### config.mk
export PLATFORM = ihp-sg13g2
export DESIGN_NAME = cmpx_accumulator
export DESIGN_NICKNAME = d
export VERILOG_FILES = /design/src/rtl/cmpx_accumulator.sv
export SDC_FILE = /design/constraint.sdc
export NUM_CORES = 1
export LEC_CHECK = 0
export ABC_AREA = 1
export BUFFER_PORTS_ARGS = -buffer_cell sg13g2_buf_2
export CORE_ASPECT_RATIO = 2
export CORE_MARGIN = 35
export CORE_UTILIZATION = 50
export CTS_CLUSTER_SIZE = 6
export DETAILED_ROUTE_END_ITERATION = 10
export MAX_ROUTING_LAYER = Metal4
export PLACE_DENSITY = 0.73
export SLEW_MARGIN = 10
export SYNTH_ARGS = -nofsm -noshare
export SYNTH_HDL_FRONTEND = slang
export SYNTH_SLANG_ARGS = --single-unit
### constraint.sdc
create_clock -name clk -period 3.5 [get_ports clk]
set_input_delay 0.35 -clock clk [delete_from_list [all_inputs] [get_ports clk]]
set_output_delay 0.35 -clock clk [all_outputs]
set_load 0.01 [all_outputs]
### src/rtl/cmpx_accumulator.sv
// -----------------------------------------------------------------------------
// cmpx_accumulator
//
// Sums COUNT complex products delivered by an external complex multiplier.
// For every term the FSM asks the multiplier for a product with a one-cycle
// mult_start pulse. It waits for a rising edge on prod_valid and captures the
// product. It then adds the sign-extended real and imaginary parts to two
// independent ACC_W-bit accumulators.
//
// States: IDLE -> REQ -> WAIT -> ACC -> (REQ ... | DONE) ; DONE -> REQ on start.
//
// Parameters
//   COUNT  number of products per accumulation (1..15)
//   ACC_W  accumulator width in bits (8..16)
//
// Ports
//   clk         in   rising-edge clock
//   rst         in   synchronous active-high reset
//   start       in   begin a new accumulation (honoured in IDLE and DONE only)
//   prod_re     in   8-bit two's complement real part of the product
//   prod_im     in   8-bit two's complement imaginary part of the product
//   prod_valid  in   multiplier done level; only its rising edge is used
//   mult_start  out  one-cycle request for the next product
//   acc_re      out  real accumulator (ACC_W, two's complement)
//   acc_im      out  imaginary accumulator (ACC_W, two's complement)
//   term_cnt    out  number of products accumulated so far
//   busy        out  high in REQ, WAIT and ACC
//   done        out  high in DONE
//   ovf         out  sticky overflow flag
//
// Configuration macro
//   CMPX_ACC_SAT_EN  defined: each accumulator saturates on signed overflow
//                    and sets the sticky ovf flag.
//                    undefined (default): accumulators wrap modulo 2^ACC_W
//                    and ovf is tied to 0.
// -----------------------------------------------------------------------------
module cmpx_accumulator #(
  parameter int COUNT = 4,
  parameter int ACC_W = 12
) (
  input  logic             clk,
  input  logic             rst,
  input  logic             start,
  input  logic [7:0]       prod_re,
  input  logic [7:0]       prod_im,
  input  logic             prod_valid,
  output logic             mult_start,
  output logic [ACC_W-1:0] acc_re,
  output logic [ACC_W-1:0] acc_im,
  output logic [3:0]       term_cnt,
  output logic             busy,
  output logic             done,
  output logic             ovf
);

  typedef enum logic [2:0] {
    ST_IDLE = 3'd0,
    ST_REQ  = 3'd1,
    ST_WAIT = 3'd2,
    ST_ACC  = 3'd3,
    ST_DONE = 3'd4
  } state_e;

  localparam logic [3:0] COUNT_C = 4'(COUNT);

  // Sign-extend an 8-bit two's complement value to the accumulator width.
  function automatic logic [ACC_W-1:0] sext8(input logic [7:0] v);
    logic signed [7:0] sv;
    sv = v;
    return ACC_W'(sv);
  endfunction

`ifdef CMPX_ACC_SAT_EN
  // Signed add with clamping; MSB of the result is the overflow indication.
  function automatic logic [ACC_W:0] sat_add(input logic [ACC_W-1:0] a,
                                             input logic [ACC_W-1:0] b);
    logic [ACC_W:0]   wide;
    logic [ACC_W-1:0] res;
    logic             o;
    wide = {a[ACC_W-1], a} + {b[ACC_W-1], b};
    // Disagreeing top two bits of the one-bit-wider sum flag signed overflow.
    case (wide[ACC_W:ACC_W-1])
      2'b01: begin
        res = {1'b0, {(ACC_W-1){1'b1}}};
        o   = 1'b1;
      end
      2'b10: begin
        res = {1'b1, {(ACC_W-1){1'b0}}};
        o   = 1'b1;
      end
      default: begin
        res = wide[ACC_W-1:0];
        o   = 1'b0;
      end
    endcase
    return {o, res};
  endfunction
`endif

  state_e           state_q;
  logic             mult_start_q;
  logic             busy_q;
  logic             done_q;
  logic [ACC_W-1:0] acc_re_q;
  logic [ACC_W-1:0] acc_im_q;
  logic [3:0]       term_cnt_q;
  logic [7:0]       cap_re_q;
  logic [7:0]       cap_im_q;
  logic             pv_prev_q;

  logic [ACC_W-1:0] acc_re_d;
  logic [ACC_W-1:0] acc_im_d;
  logic [3:0]       term_cnt_d;

`ifdef CMPX_ACC_SAT_EN
  logic             ovf_q;
  logic             ovf_re_d;
  logic             ovf_im_d;

  // Next accumulator values, each path clamped on its own.
  always_comb begin
    {ovf_re_d, acc_re_d} = sat_add(acc_re_q, sext8(cap_re_q));
    {ovf_im_d, acc_im_d} = sat_add(acc_im_q, sext8(cap_im_q));
    term_cnt_d           = term_cnt_q + 4'd1;
  end
`else
  // Next accumulator values, plain modulo-2^ACC_W wrap.
  always_comb begin
    acc_re_d   = acc_re_q + sext8(cap_re_q);
    acc_im_d   = acc_im_q + sext8(cap_im_q);
    term_cnt_d = term_cnt_q + 4'd1;
  end
`endif

  // Main FSM with registered outputs and the prod_valid edge history.
  always_ff @(posedge clk) begin
    if (rst) begin
      state_q      <= ST_IDLE;
      mult_start_q <= 1'b0;
      busy_q       <= 1'b0;
      done_q       <= 1'b0;
      acc_re_q     <= '0;
      acc_im_q     <= '0;
      term_cnt_q   <= 4'd0;
      cap_re_q     <= 8'd0;
      cap_im_q     <= 8'd0;
      pv_prev_q    <= 1'b0;
`ifdef CMPX_ACC_SAT_EN
      ovf_q        <= 1'b0;
`endif
    end else begin
      // History tracks prod_valid in every state so a level left high by the
      // previous product never looks like a fresh edge in WAIT.
      pv_prev_q    <= prod_valid;
      mult_start_q <= 1'b0;
      case (state_q)
        ST_IDLE, ST_DONE: begin
          if (start) begin
            state_q      <= ST_REQ;
            mult_start_q <= 1'b1;
            busy_q       <= 1'b1;
            done_q       <= 1'b0;
            acc_re_q     <= '0;
            acc_im_q     <= '0;
            term_cnt_q   <= 4'd0;
`ifdef CMPX_ACC_SAT_EN
            ovf_q        <= 1'b0;
`endif
          end else begin
            state_q <= state_q;
          end
        end
        ST_REQ: begin
          state_q <= ST_WAIT;
        end
        ST_WAIT: begin
          if (prod_valid && !pv_prev_q) begin
            cap_re_q <= prod_re;
            cap_im_q <= prod_im;
            state_q  <= ST_ACC;
          end else begin
            state_q <= ST_WAIT;
          end
        end
        ST_ACC: begin
          acc_re_q   <= acc_re_d;
          acc_im_q   <= acc_im_d;
          term_cnt_q <= term_cnt_d;
`ifdef CMPX_ACC_SAT_EN
          ovf_q      <= ovf_q | ovf_re_d | ovf_im_d;
`endif
          if (term_cnt_d == COUNT_C) begin
            state_q <= ST_DONE;
            busy_q  <= 1'b0;
            done_q  <= 1'b1;
          end else begin
            state_q      <= ST_REQ;
            mult_start_q <= 1'b1;
          end
        end
        default: begin
          state_q <= ST_IDLE;
          busy_q  <= 1'b0;
          done_q  <= 1'b0;
        end
      endcase
    end
  end

  assign mult_start = mult_start_q;
  assign acc_re     = acc_re_q;
  assign acc_im     = acc_im_q;
  assign term_cnt   = term_cnt_q;
  assign busy       = busy_q;
  assign done       = done_q;
`ifdef CMPX_ACC_SAT_EN
  assign ovf        = ovf_q;
`else
  assign ovf        = 1'b0;
`endif

endmodule

# After elaboration in Yosys (flattened, before gate mapping)
# Index checks and enable logic that the tools add are counted.
# totals
mem_count	0
latchBits	0
ram_bits	0
rom_bits	0
word_cells	48
ff_bits	51
# op_classes
n_bitwise	1
eq_ne	7
muxes	18
n_reduce_logical	9
order_cmp	0
shift	0
n_div	0
add_sub_neg	3
multipliers	0
# ops
cell	count
$pmux 12 s2	2
$add 12x12->12	2
$mux 12	1
$pmux 3 s4	1
$pmux 4 s2	1
$mux 1	7
$eq 3x2->1 const B	2
$mux 3	2
$pmux 1 s3	2
$add 4x1->4 const B	1
$eq 4x3->1 const B	1
$mux 4	1
$ne 2x2->1 const B	2
$reduce_and 2->1	2
$reduce_or 2->1	2
$eq 3x1->1 const B	1
$eq 3x3->1 const B	1
$logic_not 3->1	1
$reduce_and 3->1	1
$pmux 1 s2	1
$reduce_bool 2->1	1
$logic_and 1x1->1	1
$logic_not 1->1	1
$not 1->1	1

# Logic depth before layout (Yosys ltp)
# Gate-level depths: netlist of the first run.
# depth
word_depth	4
depth_mapped	19

# Worst setup path before layout of the first run
# OpenSTA, ideal clock, no wires.
# synth_timing
path_kind	register -> register
startpoint	register acc_im_q[0], in the netlist acc_im[0]
endpoint	register acc_im_q[11], in the netlist acc_im[11]
slack_ns	1.985
stages_incl_launch_ff	20
arrival_ns	1.395
required_time_ns	3.380
synth_period_minus_slack_ns	1.515
n_path_buf	0
cell_sequence	dfrbpq_1 > nand2_2 > o21ai_1 > nand2_1 > o21ai_1 > nand2_2 > nand2_2 > nand2_2 > nand2_2 > nand2_2 > nand2_2 > nand2_2 > nand2_2 > nand3_1 > nand2_2 > nand3_1 > nand2_2 > nand2_2 > nand2_2 > nor2b_2
# synth_via
elab_chain_len	2
# synth_rtl
item	line	text
from (decl)	105	logic [ACC_W-1:0] acc_im_q;
from (signal assigned)	187	acc_im_q <= acc_im_d;
$add 12x12->12	130	acc_im_d = acc_im_q + sext8(cap_im_q);
$pmux 12 s2	156	case (state_q)
# No other way between the ends.
# A chain may end at the register's enable or synchronous reset.

# Worst setup path after layout of the first run
# layout_timing
startpoint	register state_q[0]
endpoint	register acc_re_q[6], in the netlist acc_re[6]
# layout_via
elab_chain_len	4
elab_cells_between_ends	8
cone_classes	3 x eq/ne; 1 x mux; 4 x reduce/logical
# layout_rtl
item	line	text
from (decl)	100	state_e state_q;
from (signal assigned)	170	state_q <= state_q;
$eq 3x3->1 / $logic_not 3->1 (equally long branches)	156	
$reduce_or 2->1	156	
$ne 2x2->1 (no line) / $reduce_bool 2->1 (equally long branches)	--	
$reduce_and 2->1 (no line)	--	
to (signal assigned)	186	acc_re_q <= acc_re_d;
to (decl)	104	logic [ACC_W-1:0] acc_re_q;
# Parallel ways exist; a longest one is shown, timed or not.

==> results of run 1 <==
-- layout make-up --
class | instances | area share, %
inverter | 39 | 3.382
tie | 52 | 6.013
clock inverter | 5 | 0.4337
sequential | 51 | 39.81
multi-input combinational | 263 | 37.67
timing repair buffer | 68 | 9.309
clock buffer | 9 | 3.382
-- cells by family after synthesis --
| logic type | after synthesis | synth area share [%] |
|---|---|---|
| buffers and inverters | 55 | 6.439 |
| flip-flops | 51 | 47.93 |
| AO/OA/AOI/OAI | 102 | 18.00 |
| AND/OR/NAND/NOR | 148 | 23.74 |
| XOR/XNOR | 13 | 3.620 |
| other | 2 | 0.2785 |
-- power groups by stage --
stage / logic, mW / clock network [mW] / registers, mW
6_report: 0.119 / 0.342 / 0.831
5_1_grt: 0.135 / 0.366 / 0.833
4_1_cts: 0.118 / 0.347 / 0.831
3_5_place_dp: 0.118 / 0 / 0.839
3_3_place_gp: 0.115 / 0 / 0.838
2_1_floorplan: 0.0780 / 0 / 0.837
-- cells in the mapped netlist, types with 2 or more instances --
cell type / count / share of area [%]
dfrbpq_1: 51 / 48
and3_1: 2 / 0.49
nor3_1: 5 / 0.87
nand3_1: 18 / 3.1
xnor2_1: 3 / 0.84
nand2_1: 73 / 10
nor2_1: 17 / 2.4
nand2_2: 15 / 3.1
a21oi_1: 59 / 10
nor2b_1: 3 / 0.52
o21ai_1: 40 / 7.0
a21o_1: 2 / 0.49
nand3b_1: 4 / 0.97
nand2b_1: 6 / 1.0
buf_1: 15 / 2.1
xor2_1: 10 / 2.8
nand4_1: 3 / 0.63
inv_1: 39 / 4.1
-- critical path, stage by stage, from the launching register on --
cell	delay [ns]
dfrbpq_1	0.20
nand2_1	0.08
nor2_1	0.22
inv_1	0.20
nor2_1	0.09
inv_1	0.06
nand3b_1	0.07
nor2_1	0.06
nor2_1	0.14
buf_1	0.20
buf_1	0.21
nand2_1	0.09
a21oi_1	0.09
-- sequential cells by signal (all words and copies together) (netlist names), 3 cells and up --
name and cells:
acc_im 12, acc_re 12, cap_im_q 8, cap_re_q 8, term_cnt 4, state_q 3
-- final timing paths --
kind,from,to,slack (ns),cells after the start
max,state_q[0],acc_re[6],1.66,12
min,cap_re_q[5],cap_re_q[5],0.30,2
max reg2reg,state_q[0],acc_re[6],1.66,12
min reg2reg,cap_re_q[5],cap_re_q[5],0.30,2
-- routing by layer --
metal,up-vias,GRT usage [%]
Metal3,42,7.181
Metal4,0,0
Metal5,-,-
Metal1,1432,-
Metal2,1145,13.84
==> metrics.csv, run 1 <==
metric,value,unit
status,completed,
first_pass_iters,4,
insertion_delay,0.18,ns
power.total,1.292,mW
worstPathRequired,3.55,ns
routed_wl,10980,µm
fp.dieH,214.4,µm
vdd_drop_max,2563,µV
cts_resized,0,
layout_commonest_cell,nand2_1,
arrival,1.88,ns
place_area,0.006037,mm²
cts_setup_buffers,0,
maxUsedRoutingLayer,Metal4,
timing.final.max_slew_violations,0,
cts_tree,done,
hold_slack,0.2982,ns
grt-ovfl-total,0,
place.gp.congestion,0.6403,
min_path_type,flip-flop to flip-flop,
n_fill_cell,579,
finalCriticalPeriod,1.837,ns
die-width,142.2,µm
start_kind,flip-flop,
ys_ff_latch,51,
p_switching,0.2412,mW
rsz0062_at_grt,no,
pwr-share-seq,64.3,%
placed_cells,473,
area_growth,20.40,%
die_area,0.03049,mm²
ys_warn_count,1,
dr_total_vias,2619,
powerDensity,205.8,mW/mm²
tap_cells,0,
fin_setup_tns,0,ns
synth_ff_type,dfrbpq_1,
ant_nets,0,
hold_violations,0,
final.setup_skew,0.002431,ns
wl_metal2,6446,µm
critPathKind,flip-flop to flip-flop,
drc,0,
p_int,1.050,mW
final_cell_mix,"73 x nand2_1, 59 x a21oi_1, 51 x dfrbpq_1, 51 x tiehi, 50 x buf_2",
avgSynthCellArea,14.05,µm²
routed_via_density,5.378,
drv_cap,0,
path_clk_slew,0.03,ns
port_buffers,50,
cts_max_path_buffers,2,
instances_no_fill,487,
grt_max_degree,9,
netlist_area,0.005213,mm²
syn_inst,371,
setup_viol_count_final,0,
wl_metal3,4371,µm
worstMarginPinSlew,0.2539,ns
cts.sinks,51,
layout-drive-gt1-share,15.40,%
p_comb_share,9.2,%
stdcell_area,0.006276,mm²
first_global_vias,2593,
seq_area,0.002498,mm²
slew_headroom,89.87,%
core,0.01007,mm²
drv_fanout,0,
hpwl,9080,µm
start_util,51.77,%
grt_antenna_before_repair,0,
io_pins,52,
cp-end-kind,flip-flop,
pre_cts_slack,1.682,ns
grt_usage,7.022,%
cts_hold_buf,0,
ys_seq_area_share,47.93,%
wl_per_cell,22.54,µm
min_period_over_period,52.47,%
ys_types,24,
timing.fmax,0.5445,GHz
grt_pass1_wl,17110,µm
htree_levels,3,
p_clk_share,26.5,%
drtIter0Drc,200,
cts_buffers,9,
cp_max_fo,8,
cts_root_buffer,buf_8,
wl_metal4,157,µm
row_count,37,
multi_input_area,0.002364,mm²
p_leak,256.0,nW
setup_ws,1.663,ns
final_core_util,62.32,%
fin_nets,504,
diodes,0,
swShare,18.67,%
(Power assumes the default switching activity.)
==> run 2, diff against run 1 <==
- clock period: 3.5 -> 1.7 ns (I/O delays scaled with it)
==> metrics.csv, run 2 (synthesis gave the netlist of run 1 again) <==
metric,value,unit,change
status,completed,,unchanged
diodes,0,,unchanged
n_fill_cell,559,,was 579
stdcell_area,0.006405,mm²,was 0.006276 mm²
arrival,1.68,ns,was 1.88 ns
tap_cells,0,,unchanged
placed_cells,474,,was 473
timing.final.max_slew_violations,0,,unchanged
core,0.01007,mm²,unchanged
critPathMaxStageDelay,0.19,ns,was 0.22 ns
slew_headroom,86.69,%,was 89.87%
drc,0,,unchanged
wl_metal4,266,µm,was 157 µm
vdd_drop_max,6554,µV,was 2563 µV
cts_max_path_buffers,2,,unchanged
layout-drive-gt1-share,18.04,%,was 15.40%
wl_metal2,6086,µm,was 6446 µm
drv_fanout,0,,unchanged
first_pass_iters,4,,unchanged
rsz0062_at_grt,yes,,was no
cts_hold_buf,0,,unchanged
port_buffers,50,,unchanged
powerDensity,415.5,mW/mm²,was 205.8 mW/mm²
area_growth,22.87,%,was 20.40%
io_pins,52,,unchanged
hold_violations,0,,unchanged
path_clk_slew,0.03,ns,about the same
worstMarginPinSlew,0.3337,ns,was 0.2539 ns
ant_nets,0,,unchanged
cp-end-kind,flip-flop,,unchanged
final_cell_mix,"69 x nand2_1, 58 x a21oi_1, 51 x tiehi, 51 x buf_2",,"was 73 x nand2_1, 59 x a21oi_1, 51 x dfrbpq_1, 51 x tiehi, 50 x buf_2"
hpwl,8408,µm,was 9080 µm
grt_usage,6.585,%,was 7.022%
final.setup_skew,0.003716,ns,was 0.002431 ns
grt_max_degree,9,,unchanged
cts_buffers,9,,unchanged
dr_total_vias,2627,,"was 2,619"
wl_per_cell,21.48,µm,was 22.54 µm
first_global_vias,2513,,"was 2,593"
p_int,2.167,mW,was 1.050 mW
critical_path_buf_inv_count,0,,was 4
htree_levels,3,,unchanged
routed_via_density,5.265,,was 5.378
swShare,18.58,%,was 18.67%
start_util,51.77,%,unchanged
layout_commonest_cell,nand2_1,,unchanged
drtIter0Drc,159,,was 200
place.gp.congestion,0.6407,,was 0.6403
instances_no_fill,499,,was 487
timing.fmax,0.6155,GHz,was 0.5445 GHz
cts_root_buffer,buf_8,,unchanged
fin_nets,516,,was 504
maxUsedRoutingLayer,Metal4,,unchanged
fp.dieH,214.4,µm,unchanged
insertion_delay,0.18,ns,about the same
grt-ovfl-total,0,,unchanged
worstPathRequired,1.76,ns,was 3.55 ns
min_period_over_period,95.58,%,was 52.47%
start_kind,flip-flop,,unchanged
p_clk_share,26.2,%,was 26.5%
setup_viol_count_final,0,,unchanged
cts.sinks,51,,unchanged
finalCriticalPeriod,1.625,ns,was 1.837 ns
die-width,142.2,µm,unchanged
cp_max_fo,3,,was 8
fin_setup_tns,0,ns,unchanged
critPathKind,flip-flop to flip-flop,,unchanged
wl_metal3,4367,µm,was 4371 µm
pwr-share-seq,64.4,%,was 64.3%
place_area,0.006044,mm²,was 0.006037 mm²
drv_cap,0,,unchanged
min_path_type,input port to flip-flop,,was flip-flop to flip-flop
critical_path.cell_chain,nand2_2 > o21ai_1 > nand2_1 > o21ai_1 > nand2_2 > nand2_2 > nand2_2 > nand2_2 > nand2_2 > nand2_2 > nand2_2 > nand2_2 > nand3_1 > nand2_2 > nand3_1 > nand2_2 > nand2_2 > nand2_2 > nor2b_2,,was nand2_1 > nor2_1 > inv_1 > nor2_1 > inv_1 > nand3b_1 > nor2_1 > nor2_1 > buf_1 > buf_1 > nand2_1 > a21oi_1
p_comb_share,9.5,%,was 9.2%
slowest_stage,dfrbpq_2,,was nor2_1
cts_tree,done,,unchanged
grt_pass1_wl,15830,µm,"was 17,110 µm"
row_count,37,,unchanged
cp_top_family,simple AND/OR/NAND/NOR gates,,unchanged
routed_wl,10720,µm,"was 10,980 µm"
p_switching,0.4945,mW,was 0.2412 mW
grt_antenna_before_repair,0,,unchanged
die_area,0.03049,mm²,unchanged
p_leak,253.9,nW,was 256.0 nW
crit_top_cell,nand2_2,,was nor2_1
[run 2: cell count changes in the layout (fill, tap and decap cells not counted), moves of 4 or more]
cell / delta
nand2_2: +4
nand2_1: -4
dfrbpq_1: -7
buf_1: +11
dfrbpq_2: +7
[run 2: through the flow]
step                util [%]  setup slack, ns  power [mW]  hold slack (ns)
global route           63.60         -0.06584       2.759           0.1397
CTS                    62.40          0.03806       2.672           0.1403
global placement       60.02           0.1320       1.969           0.2911
detailed placement     60.02          0.04934       1.973           0.2970
finish                 63.60          0.07519       2.661           0.1508
floorplan                  -           0.1850       1.883           0.2616
[run 2: metal layers]
layer   vias up  GRT usage (%)
Metal1     1458              -
Metal2     1126          12.28
Metal3       43          7.286
Metal4        0              0
Metal5        -              -
[run 2: path summary, 6_finish.rpt]
| kind | from | slack [ns] | endpoint | cells after the start |
|---|---|---|---|---|
| setup / recovery | cap_im_q[0] | 0.08 | acc_im[11] | 19 |
| hold / removal | prod_valid | 0.15 | pv_prev_q | 3 |
| setup reg to reg | cap_im_q[0] | 0.08 | acc_im[11] | 19 |
| hold reg to reg | cap_im_q[6] | 0.30 | cap_im_q[6] | 2 |
[run 2: tightest hold or removal path: stages]
cell	delay, ns
buf_2	0.06
inv_1	0.04
nor2_1	0.03
[run 2: power groups by stage]
stage                     Combinational, mW  Sequential (mW)  Clock (mW)
after CTS                             0.248             1.71       0.714
after global placement                0.244             1.72           0
after floorplan                       0.161             1.72           0
after detailed placement              0.246             1.73           0
after global routing                  0.286             1.72       0.758
final                                 0.252             1.71       0.696
[run 2: what timing repair did]
| item | CTS | global route |
|---|---|---|
| resized for setup | 0 | 15 |
| setup buffers | 0 | 11 |
| setup endpoints to repair | 0 | 13 |
[run 2: layout make-up]
| class | count | area (µm²) | share of cell area (%) |
|---|---|---|---|
| Multi-Input combinational cell | 263 | 2391 | 37.34 |
| Timing Repair Buffer | 80 | 673.1 | 10.51 |
| Inverter | 39 | 212.3 | 3.314 |
| Tie cell | 52 | 377.4 | 5.892 |
| Clock inverter | 5 | 27.22 | 0.4249 |
| Sequential cell | 51 | 2511 | 39.21 |
| Clock buffer | 9 | 212.3 | 3.314 |
==> run 3, diff against run 2 <==
- clock period: 1.7 -> 1.5 ns (I/O delays scaled with it)
==> metrics.csv, run 3 (synthesis gave the netlist of run 1 again) <==
metric,value,unit,change
area_growth,25.48,%,was 22.87%
insertion_delay,0.18,ns,about the same
core,0.01007,mm²,unchanged
start_util,51.77,%,unchanged
grt_pass1_wl,17150,µm,"was 15,830 µm"
die_area,0.03049,mm²,unchanged
wl_per_cell,21.64,µm,was 21.48 µm
stdcell_area,0.006541,mm²,was 0.006405 mm²
final.setup_skew,0.002237,ns,was 0.003716 ns
powerDensity,463.0,mW/mm²,was 415.5 mW/mm²
cp-end-kind,flip-flop,,unchanged
grt_max_degree,9,,unchanged
vdd_drop_max,6278,µV,was 6554 µV
diodes,0,,unchanged
hold_violations,0,,unchanged
port_buffers,50,,unchanged
fin_nets,534,,was 516
wl_metal3,4503,µm,was 4367 µm
drc,0,,unchanged
place_area,0.006164,mm²,was 0.006044 mm²
tap_cells,0,,unchanged
worstMarginPinSlew,0.2432,ns,was 0.3337 ns
grt-ovfl-total,0,,unchanged
hpwl,8928,µm,was 8408 µm
fp.dieH,214.4,µm,unchanged
timing.final.max_slew_violations,0,,unchanged
grt_antenna_before_repair,0,,unchanged
rsz0062_at_grt,yes,,unchanged
drtIter0Drc,174,,was 159
dr_total_vias,2693,,"was 2,627"
routed_via_density,5.209,,was 5.265
setup_ws,-0.01191,ns,was 0.07519 ns
slew_headroom,90.30,%,was 86.69%
start_kind,flip-flop,,unchanged
cts_max_path_buffers,2,,unchanged
die-width,142.2,µm,unchanged
layout-drive-gt1-share,17.79,%,was 18.04%
cts_tree,done,,unchanged
arrival,1.57,ns,was 1.68 ns
min_period_over_period,100.8,%,was 95.58%
htree_levels,3,,unchanged
p_leak,245.4,nW,was 253.9 nW
final_cell_mix,"70 x nand2_1, 57 x a21oi_1, 53 x buf_2",,"was 69 x nand2_1, 58 x a21oi_1, 51 x tiehi, 51 x buf_2"
drv_cap,0,,unchanged
finalCriticalPeriod,1.512,ns,was 1.625 ns
drv_fanout,0,,unchanged
hold_slack,0.1321,ns,was 0.1508 ns
ant_nets,0,,unchanged
first_pass_iters,4,,unchanged
wl_metal4,355,µm,was 266 µm
cts.sinks,51,,unchanged
cts_buffers,9,,unchanged
cts_hold_buf,0,,unchanged
grt_usage,7.090,%,was 6.585%
place.gp.congestion,0.6356,,was 0.6407
worstPathRequired,1.56,ns,was 1.76 ns
cp_max_fo,3,,unchanged
first_global_vias,2634,,"was 2,513"
path_clk_slew,0.03,ns,about the same
setup_viol_count_final,1,,was 0
io_pins,52,,unchanged
timing.fmax,0.6614,GHz,was 0.6155 GHz
wl_metal2,6331,µm,was 6086 µm
min_path_type,input port to flip-flop,,unchanged
critPathKind,flip-flop to flip-flop,,unchanged
row_count,37,,unchanged
final_core_util,64.96,%,was 63.60%
status,"finished, violations left",,was completed
failed_checks,negative setup slack,,
routed_wl,11190,µm,"was 10,720 µm"
layout_commonest_cell,nand2_1,,unchanged
cts_root_buffer,buf_8,,unchanged
==> run 3: worst max-delay path, cell delays in order (launching register included) <==
cell and delay (ns):
dfrbpq_2 0.19, nor2_1 0.05, o21ai_1 0.12, nand2_1 0.08
o21ai_1 0.08, nand2_2 0.07, nand2_2 0.04, nand2_2 0.05
nand2_2 0.04, nand2_2 0.05, nand2_2 0.04, nand2_2 0.06
nand2_2 0.04, nand3_1 0.11, nand2_2 0.06, nand3_1 0.09
nand2_2 0.05, nand2_2 0.05, nand2_2 0.03, nor2b_2 0.09
==> run 3: path summary, 6_finish.rpt <==
kind	cells past startpoint	end	slack, ns	from
worst min register to register	2	cap_re_q[5]	0.31	cap_re_q[5]
worst max register to register	19	acc_im[11]	-0.01	cap_im_q[1]
worst max-delay path	19	acc_im[11]	-0.01	cap_im_q[1]
worst min-delay path	3	pv_prev_q	0.13	prod_valid
==> run 3: per-layer routing <==
layer	up-vias	track usage [%]	share of wire [%]
Metal1	1491	-	-
Metal2	1156	13.49	57
Metal3	46	7.298	40
Metal4	0	0.4303	3.2
Metal5	-	-	0
==> run 3: repair_timing <==
action / in CTS / in global routing
gates resized for setup: 2 / 13
setup buffers: 9 / 5
pin swaps: 2 / 8
endpoints found under the setup margin: 2 / 26
==> run 3: per-stage QoR <==
stage	setup TNS, ns	cells	setup slack [ns]	total power, mW
after global routing	-0.8329	517	-0.1950	3.144
final	-0.01191	517	-0.01191	3.028
after CTS	0	513	0.0001708	3.040
after detailed placement	-0.03725	490	-0.03725	2.244
after floorplan	0	421	0.01788	2.134
after global placement	0	490	0.03112	2.235
==> run 3: final cells by class <==
class / instances / area [µm²]
Sequential cell: 51 / 2511
Fill cell: 556 / 3529
Clock buffer: 9 / 212.3
Clock inverter: 5 / 27.22
Multi-Input combinational cell: 263 / 2393
Inverter: 39 / 212.3
Timing Repair Buffer: 98 / 807.4
Tie cell: 52 / 377.4
==> run 3: power by group <==
group / switching, mW / internal [mW]
combinational: 0.199 / 0.0959
clock: 0.340 / 0.451
sequential: 0.0270 / 1.91
